**src/rtl/queue_reader_pkg.sv**
```systemverilog
// Shared definitions for the Hough line-candidate queue drain path.
package queue_reader_pkg;

    // Field widths shared with the candidate queue.
    localparam int unsigned RMsb     = 11;
    localparam int unsigned PhiMsb   = 7;
    localparam int unsigned LinesMsb = 2;

    // Default lane-plausible angle window, both bounds inclusive.
    localparam logic [PhiMsb:0] PhiLoDefault = 8'd20;
    localparam logic [PhiMsb:0] PhiHiDefault = 8'd160;

    localparam int unsigned MaxLinesDefault = 4;

    typedef enum logic [2:0] {
        StIdle  = 3'd0,
        StLoad  = 3'd1,
        StPop   = 3'd2,
        StOut   = 3'd3,
        StFlush = 3'd4,
        StDone  = 3'd5
    } state_e;

    // Saturating 8-bit increment for event counters.
    function automatic logic [7:0] sat_inc8(input logic [7:0] v);
        return (v == 8'hFF) ? v : v + 8'd1;
    endfunction

endpackage

```
**src/rtl/phi_window.sv**
```systemverilog
// Combinational inclusive range check on an unsigned angle.
module phi_window #(
    parameter int unsigned      Width = 8,
    parameter logic [Width-1:0] Lo    = '0,
    parameter logic [Width-1:0] Hi    = '1
) (
    input  logic [Width-1:0] phi_i,
    output logic             in_range_o
);

    assign in_range_o = (phi_i >= Lo) && (phi_i <= Hi);

endmodule

```
**src/rtl/queue_reader.sv**
```systemverilog
// Drains the line-candidate queue, forwards in-window lines, flushes the rest.
module queue_reader
    import queue_reader_pkg::*;
#(
    parameter int unsigned      msb_r     = RMsb,
    parameter int unsigned      msb_phi   = PhiMsb,
    parameter logic [msb_phi:0] phi_lo    = PhiLoDefault,
    parameter logic [msb_phi:0] phi_hi    = PhiHiDefault,
    parameter int unsigned      max_lines = MaxLinesDefault,
    parameter int unsigned      msb_lines = LinesMsb
) (
    input  logic               clk,
    input  logic               reset,
    input  logic               frame_start,
    input  logic               frame_end,
    input  logic               queue_empty,
    input  logic [msb_r:0]     r_in,
    input  logic [msb_phi:0]   phi_in,
    output logic               q_pop,
    output logic               line_valid,
    input  logic               line_ready,
    output logic [msb_r:0]     r_out,
    output logic [msb_phi:0]   phi_out,
    output logic [msb_lines:0] line_cnt,
    output logic [7:0]         drop_cnt,
    output logic               busy,
    output logic               frame_done
);

    localparam logic [msb_lines:0] LineLimit = max_lines[msb_lines:0];

    state_e             state_q;
    logic [msb_r:0]     r_q;
    logic [msb_phi:0]   phi_q;
    logic [msb_lines:0] line_cnt_q;
    logic [msb_lines:0] line_cnt_inc;
    logic [7:0]         drop_cnt_q;
    logic               fe_seen_q;
    logic               line_valid_q;
    logic               busy_q;
    logic               frame_done_q;
    logic               in_win;

    phi_window #(
        .Width (msb_phi + 1),
        .Lo    (phi_lo),
        .Hi    (phi_hi)
    ) u_phi_window (
        .phi_i      (phi_q),
        .in_range_o (in_win)
    );

    assign line_cnt_inc = line_cnt_q + 1'b1;

    // Pop must track queue_empty in the same cycle, so it is decoded rather than registered.
    assign q_pop = (state_q == StPop) | ((state_q == StFlush) & ~queue_empty);

    assign line_valid = line_valid_q;
    assign r_out      = r_q;
    assign phi_out    = phi_q;
    assign line_cnt   = line_cnt_q;
    assign drop_cnt   = drop_cnt_q;
    assign busy       = busy_q;
    assign frame_done = frame_done_q;

    // Frame FSM with capture registers, counters and registered status outputs.
    always_ff @(posedge clk) begin
        if (reset) begin
            state_q      <= StIdle;
            r_q          <= '0;
            phi_q        <= '0;
            line_cnt_q   <= '0;
            drop_cnt_q   <= '0;
            fe_seen_q    <= 1'b0;
            line_valid_q <= 1'b0;
            busy_q       <= 1'b0;
            frame_done_q <= 1'b0;
        end else begin
            frame_done_q <= 1'b0;
            if ((state_q != StIdle) && frame_end) begin
                fe_seen_q <= 1'b1;
            end
            unique case (state_q)
                StIdle: begin
                    if (frame_start) begin
                        state_q    <= StLoad;
                        line_cnt_q <= '0;
                        drop_cnt_q <= '0;
                        // A coincident frame_end belongs to the frame being started.
                        fe_seen_q  <= frame_end;
                        busy_q     <= 1'b1;
                    end
                end
                StLoad: begin
                    if (!queue_empty) begin
                        r_q     <= r_in;
                        phi_q   <= phi_in;
                        state_q <= StPop;
                    end else if (fe_seen_q || frame_end) begin
                        state_q      <= StDone;
                        frame_done_q <= 1'b1;
                    end
                end
                StPop: begin
                    if (in_win) begin
                        state_q      <= StOut;
                        line_valid_q <= 1'b1;
                    end else begin
                        drop_cnt_q <= sat_inc8(drop_cnt_q);
                        state_q    <= StLoad;
                    end
                end
                StOut: begin
                    if (line_ready) begin
                        line_valid_q <= 1'b0;
                        line_cnt_q   <= line_cnt_inc;
                        state_q      <= (line_cnt_inc == LineLimit) ? StFlush : StLoad;
                    end
                end
                StFlush: begin
                    if (!queue_empty) begin
                        drop_cnt_q <= sat_inc8(drop_cnt_q);
                    end else if (fe_seen_q) begin
                        state_q      <= StDone;
                        frame_done_q <= 1'b1;
                    end
                end
                StDone: begin
                    state_q <= StIdle;
                    busy_q  <= 1'b0;
                end
                default: begin
                    state_q <= StIdle;
                end
            endcase
        end
    end

endmodule
```
**config.mk**
```make
export PLATFORM = asap7
export DESIGN_NAME = queue_reader
export DESIGN_NICKNAME = d
export VERILOG_FILES = /design/src/rtl/queue_reader_pkg.sv /design/src/rtl/phi_window.sv /design/src/rtl/queue_reader.sv
export SDC_FILE = /design/constraint.sdc
export NUM_CORES = 1
export LEC_CHECK = 0
export BUFFER_PORTS_ARGS = -buffer_cell BUFx4_ASAP7_75t_R
export CAP_MARGIN = 20
export CORE_UTILIZATION = 51
export CORNER = TC
export DETAILED_ROUTE_END_ITERATION = 10
export GPL_ROUTABILITY_DRIVEN = 0
export GPL_TIMING_DRIVEN = 1
export PLACE_DENSITY = 0.78
export SLEW_MARGIN = 20
export SYNTH_ARGS = -nofsm -noshare
export SYNTH_HDL_FRONTEND = slang
export SYNTH_SLANG_ARGS = --single-unit
```
**constraint.sdc**
```tcl
# times in ps, capacitances in fF
create_clock -name clk -period 693 [get_ports clk]
set_input_delay 34.65 -clock clk [delete_from_list [all_inputs] [get_ports clk]]
set_output_delay 34.65 -clock clk [all_outputs]
set_load 2 [all_outputs]
```
==> key figures, run 1 <==
Worst setup path
  – Worst EP arrival: around 440 ps
  – Levels on crit path: 5
  – RR Startpoint: state_q[1]
  – Max stage delay on crit path: 114 ps
  – Critical path peak fanout: 21
  – Reg2reg path depth: 5
  – Critical Path Slowest Stage Cell: DFFHQNx1
  – Crit Path Class: reg2reg
  – Crit start category: register
  – Buf/Inv on CP: 1
  – Crit end category: register
  – Critical path launch point: state_q[1]
  – Reg2reg setup slack: approximately 300 ps
  – RR Endpoint: state_q[1]
  – Family with the most delay on the worst path: simple AND/OR/NAND/NOR gates
  – Critical path endpoint: state_q[1]
  – Crit path cell chain: NAND2x1 -> OR3x1 -> INVx1 -> OR2x2 -> AO21x1
  – Req. time, crit path: 738 ps

Detailed routing
  – Post-DRT Antenna Nets: 0
  – Wirelength per Cell: between 1.5 and 2 um
  – WL final: 570 um
  – Drt pass-1 iters: 3
  – WL M4: around 49 um
  – Vias/cell: 6.61
  – Routed wire length on M3: 270 um
  – # DRC: 0
  – DRT iter0 DRCs: 57
  – Vias: between 2000 and 2500
  – M2 wire length: 221 um

Pwr
  – Power Density: 7370 mW/mm2
  – Worst vdd ir: approximately 1.8 mV
  – Pleak: between 30 and 40 nW

Timing
  – Period minus WS final: 392 ps
  – Final Max Tran Viols: 0
  – Final setup fails: 0
  – Relative slew slack: 0.357
  – Worst Tran Pin Value: just over 200 ps
  – Final cycle utilization of the critical path: 0.565
  – Setup TNS Final: 0 ps
  – Final Hold Fails: 0
  – Unrepaired setup endpoints after global routing: false
  – Clock skew: 5.10 ps
  – Fmax: 2550 MHz

Die
  – Row count: 27
  – Ports: just over 60
  – Die ar.: 91.7 um2
  – Die width: approximately 9.6 um
  – Die H: between 9 and 10 um
  – Core area: 54.7 um2
  – Starting Density: 0.535

Global route
  – Largest net degree at the start of global routing: 38
  – First-pass GRT wire length: slightly below 1 mm
  – GRT Total Usage: 0.0823
  – Vias in the first global route: 2240
  – Total gr overflow: 0

Clocking
  – Resized cells post-CTS: 0
  – Worst-Skew Late Latency: 54 ps
  – Worst-path clk slew: 37 ps
  – Sinks on Clock Net: 38
  – Post-CTS Setup Inserts: 0
  – Post-CTS Hold Fix Bufs: 1
  – TritonCTS Buffers: 5
  – Clock root buffer: BUFx2
  – CTS tree: built
  – H-tree lvl count: 2
  – Clock buffer depth: 2

Layout
  – Layout cell share with drive strength beyond 1: 0.452
  – Ant diodes: 0
  – Fin util: 0.673
  – Final Non-Filler Cells: 348
  – Final #Nets: approximately 320
  – Layout area overhead: 25.8%

Place
  – Port Buffers: 60
  – HPWL Detailed: 425 um
  – Post-Place Cells: between 300 and 400

Logic synthesis
  – Net count after synthesis: 266
  – Synth top area share: 0.379
  – Synth Register Bits: 38
  – Post-Syn Instances: 240
  – Syn_area_per_cell: 0.122 um2
  – Synth area leaders: DFFHQNx1 38%, OA211x2 11%, OR2x2 6.6%
  – Synth cell types: 27
  – Warning count from the yosys run: 1
  – Synth area leader: DFFHQNx1
  – Top-count cell post-synth: INVx1
  – Commonest cells post-synth: 40 x INVx1, 38 x DFFHQNx1, 28 x OA211x2, 22 x OR2x2, 16 x AO21x1
  – Mapped cell area: 29.3 um2
  – Async set-or-reset flop fraction in the synthesized netlist: 0
  – Top FF cell, synth: DFFHQNx1
  – Post-synthesis sequential area ratio: 0.379

Run
  – Maxcap violations: 0

Outcome
  – Run status: complete, no violations

Min path
  – Hold WC Path Type: in2reg
logic make-up after synthesis:
kind of cell | after synthesis | share of synthesized area
buf+inv | 59 | 0.115
simple gates | 78 | 0.247
compound gates | 64 | 0.254
xor+xnor | 1 | 0.00598
flops | 38 | 0.379
cells in the final DEF (no fill, tap or decap), drive strengths merged:
cell type,count
NOR2,6
OR2,22
OA211,28
AO32,4
AND4,3
NAND2,7
OR3,11
AND5,2
AOI21,4
OAI21,2
XOR2,1
OR4,6
AO211,1
AND2,6
INV,44
DFFHQN,38
NOR3,3
AO21,16
AOI221,3
AO221,3
BUF,69
AND3,12
OA21,3
sequential cells by signal, indices dropped and copies added (netlist names):
signal      flops
phi_out         8
drop_cnt        8
state_q         3
busy            1
line_valid      1
line_cnt        3
fe_seen_q       1
r_out          12
frame_done      1
worst min-delay path by stage:
stage	startpoint	to	slack, ps	cells past startpoint
after floorplan	frame_end	fe_seen_q	45	1
after global placement	reset	line_cnt[1]	62	2
after detailed placement	reset	line_cnt[1]	63	2
after CTS	frame_end	fe_seen_q	7	2
after global routing	frame_end	fe_seen_q	7	2
final	frame_end	fe_seen_q	9	2
per-layer routing:
metal	track usage	share of wire	vias to the layer above
M3	0.156	0.47	137
M5	0.0360	0.051	0
M4	0.0335	0.086	44
M2	0.178	0.39	1190
M7	0	0	-
M6	0	0	0
M1	-	-	928
metrics by stage:
stage / setup slack [ps] / power (W) / instance area (um2) / hold slack [ps]
after floorplan: 441 / 0.000198 / 29.3 / 45.1
after global placement: 308 / 0.000220 / 35.6 / 62.3
after detailed placement: 304 / 0.000221 / 35.6 / 63.3
after CTS: 305 / 0.000271 / 36.8 / 6.98
after global routing: 285 / 0.000280 / 36.8 / 6.58
final: 301 / 0.000271 / 36.8 / 8.52
power breakdown:
part,switching (W),internal [W]
clock network,0.0000227,0.0000303
logic,0.0000543,0.0000621
registers,0.0000143,0.0000874
worst reg2reg max path: cells and delay by family, from the launching register on:
| kind | cells | stage delay, ps |
|---|---|---|
| buffers and inverters | 1 | 98 |
| AND/OR/NAND/NOR | 3 | 153 |
| flip-flops | 1 | 114 |
| AO/OA/AOI/OAI | 1 | 19 |
cell type report:
class	count	area [um2]
fillers	305	17.9
inverters	44	2.00
flip-flops and latches	38	11.1
repair buffers	61	6.20
multi-input cells	143	14.8
clock buffers	8	1.12
well taps	54	1.57
No activity file was read; power rests on OpenSTA's default activity.
==> run 2: changes to the inputs <==
--- a/config.mk
+++ b/config.mk
@@ -7,12 +7,12 @@
 export LEC_CHECK = 0
 export BUFFER_PORTS_ARGS = -buffer_cell BUFx4_ASAP7_75t_R
 export CAP_MARGIN = 20
-export CORE_UTILIZATION = 51
+export CORE_UTILIZATION = 48
 export CORNER = TC
 export DETAILED_ROUTE_END_ITERATION = 10
 export GPL_ROUTABILITY_DRIVEN = 0
 export GPL_TIMING_DRIVEN = 1
-export PLACE_DENSITY = 0.78
+export PLACE_DENSITY = 0.77
 export SLEW_MARGIN = 20
 export SYNTH_ARGS = -nofsm -noshare
 export SYNTH_HDL_FRONTEND = slang
==> constraint.sdc (replaced) <==
# times in ps, capacitances in fF
create_clock -name clk -period 355 [get_ports clk]
set_input_delay 17.75 -clock clk [delete_from_list [all_inputs] [get_ports clk]]
set_output_delay 17.75 -clock clk [all_outputs]
set_load 2 [all_outputs]
==> run 2 against run 1 <==
  * Critical path depth decreased by 1
  * Non-clock buffer count grew 8
  * Setup slack worse by 250 ps
  * Critical endpoint is now q_pop
==> key figures, run 2 (synthesis results as in run 1) <==
Outcome
  – Run status: complete, no violations

Clocking
  – Worst-Skew Late Latency: 54 ps (about the same)
  – Post-CTS Setup Inserts: 0 (unchanged)
  – Worst-path clk slew: 34 ps (-3 ps)
  – H-tree lvl count: 2 (unchanged)
  – TritonCTS Buffers: 5 (unchanged)
  – Post-CTS Hold Fix Bufs: 4 (+3)
  – Sinks on Clock Net: 38 (unchanged)
  – Resized cells post-CTS: 0 (unchanged)
  – CTS tree: built
  – Clock buffer depth: 2 (unchanged)
  – Clock root buffer: BUFx2

Detailed routing
  – M2 wire length: 222 um (+0.45%)
  – Vias/cell: 6.56 (-0.76%)
  – # DRC: 0 (unchanged)
  – Post-DRT Antenna Nets: 0 (unchanged)
  – Wirelength per Cell: 1.61 um (-1.8%)
  – Drt pass-1 iters: 4 (+1)
  – Routed wire length on M3: 267 um (-1.1%)
  – WL M4: 55 um (+12%)
  – WL final: 576 um (+1.1%)
  – DRT iter0 DRCs: 39 (-32%)
  – Vias: 2347 (+2.1%)

Worst setup path
  – Crit start category: register
  – Req. time, crit path: 337 ps (-401 ps)
  – Critical path peak fanout: 13 (-38%)
  – Crit path cell chain: INVx1 -> AND3x1 -> AO21x1 -> BUFx4
  – Crit end category: output port
  – Buf/Inv on CP: 2 (+1)
  – Worst EP arrival: 287 ps (-150 ps)
  – Max stage delay on crit path: 99 ps (-15 ps)
  – Crit Path Class: reg2out
  – Family with the most delay on the worst path: flip-flops
  – Critical Path Slowest Stage Cell: DFFHQNx1

Global route
  – First-pass GRT wire length: 945 um (-2.5%)
  – Total gr overflow: 0 (unchanged)
  – Largest net degree at the start of global routing: 23 (-39%)
  – GRT Total Usage: 0.0743 (-0.00795)
  – Vias in the first global route: 2180 (-2.7%)

Layout
  – Max reg flops: 12 (unchanged)
  – Sequential cell area: 11.1 um2 (unchanged)
  – Most frequent cells in the layout: 60 x BUFx4, 40 x INVx1, 38 x DFFHQNx1
  – Number of fill cells in the layout: 338 (+11%)
  – Multi-input logic area: 14.8 um2 (unchanged)
  – Final std cell area, no fill: 37.1 um2 (+0.95%)
  – Layout cell share with drive strength beyond 1: 0.467 (+0.0145)
  – Final Non-Filler Cells: 358 (+2.9%)
  – Commonest non-fill, non-tap cell in the layout: BUFx4
  – Ant diodes: 0 (unchanged)
  – Layout area overhead: 27.0%
  – Final #Nets: 327 (+2.5%)
  – Fin util: 0.632 (-0.0406)

Run
  – Maxcap violations: 0 (unchanged)

Pwr
  – Total power: 0.000507 W (+87%)
  – Worst vdd ir: 2.90 mV (+65%)
  – Pleak: 36.9 nW (+0.74%)
  – Power Density: 13700 mW/mm2 (+85%)

Die
  – Die ar.: 96.2 um2 (+4.9%)
  – Row count: 28 (+3.7%)
  – Starting Density: 0.498 (-0.0370)
  – Die H: 9.81 um (+2.4%)
  – Die width: 9.81 um (+2.4%)
  – Core area: 58.8 um2 (+7.4%)
  – Ports: 61 (unchanged)

Place
  – Post-DP Area: 36.1 um2 (+1.4%)
  – HPWL Detailed: 431 um (+1.5%)
  – Post-Place Cells: 346 (+2.1%)
  – Port Buffers: 60 (unchanged)

Timing
  – Period minus WS final: roughly 300 ps
  – Final cycle utilization of the critical path: 0.858
  – Fmax: between 3000 and 4000 MHz
  – Final Hold Fails: 0 (unchanged)
  – Clock skew: 5.24 ps (+0.144 ps)
  – Worst Tran Pin Value: 122 ps (-83.4 ps)
  – Setup TNS Final: 0 ps (unchanged)
  – Unrepaired setup endpoints after global routing: false
  – Final setup fails: 0 (unchanged)
  – Relative slew slack: 0.618 (+0.261)
  – Final Max Tran Viols: 0 (unchanged)

Min path
  – Hold WC Path Type: in2reg
==> run 2: changes by cell type in the layout (fill, tap and decap cells not counted) <==
cell / change
BUFx24: -1
BUFx3: +5
BUFx2: +4
==> run 2: metal layers <==
metal	GRT usage	vias to the layer above	part of all wire
M7	0	-	0
M6	0	0	0
M5	0.0314	0	0.050
M4	0.0364	45	0.095
M3	0.138	150	0.46
M2	0.158	1207	0.39
M1	-	945	-
==> run 2: cell type report <==
| cell class | count | area share |
|---|---|---|
| repair buffers | 69 | 0.184 |
| well taps | 56 | 0.0440 |
| multi-input cells | 143 | 0.399 |
| inverters | 44 | 0.0538 |
| flip-flops and latches | 38 | 0.298 |
| clock buffers | 8 | 0.0204 |
==> run 2: power breakdown <==
group          total [W]  internal (W)  switching [W]
Sequential      0.000194      0.000171      0.0000229
Clock          0.0000757     0.0000339      0.0000418
Combinational   0.000238      0.000126       0.000112
==> run 2: final timing paths <==
check	from	endpoint	slack, ps	cells past startpoint
setup / recovery	state_q[2]	q_pop	50	4
hold / removal	frame_end	fe_seen_q	10	3
setup reg to reg	state_q[2]	drop_cnt[1]	52	5
hold reg to reg	drop_cnt[7]	drop_cnt[7]	68	1
==> run 2: stage by stage <==
step | hold slack (ps) | setup WS (ps)
global route | 5.15 | 39.9
global placement | 45.6 | 62.3
finish | 9.80 | 50.4
CTS | 6.52 | 50.7
detailed placement | 45.9 | 58.3
floorplan | 28.2 | 103
==> run 2: worst reg2reg max path: cells and delay by family, from the launching register on <==
kind / cells / stage delay (ps)
flops: 1 / 104
simple gates: 2 / 65
xor+xnor: 1 / 44
compound gates: 2 / 90
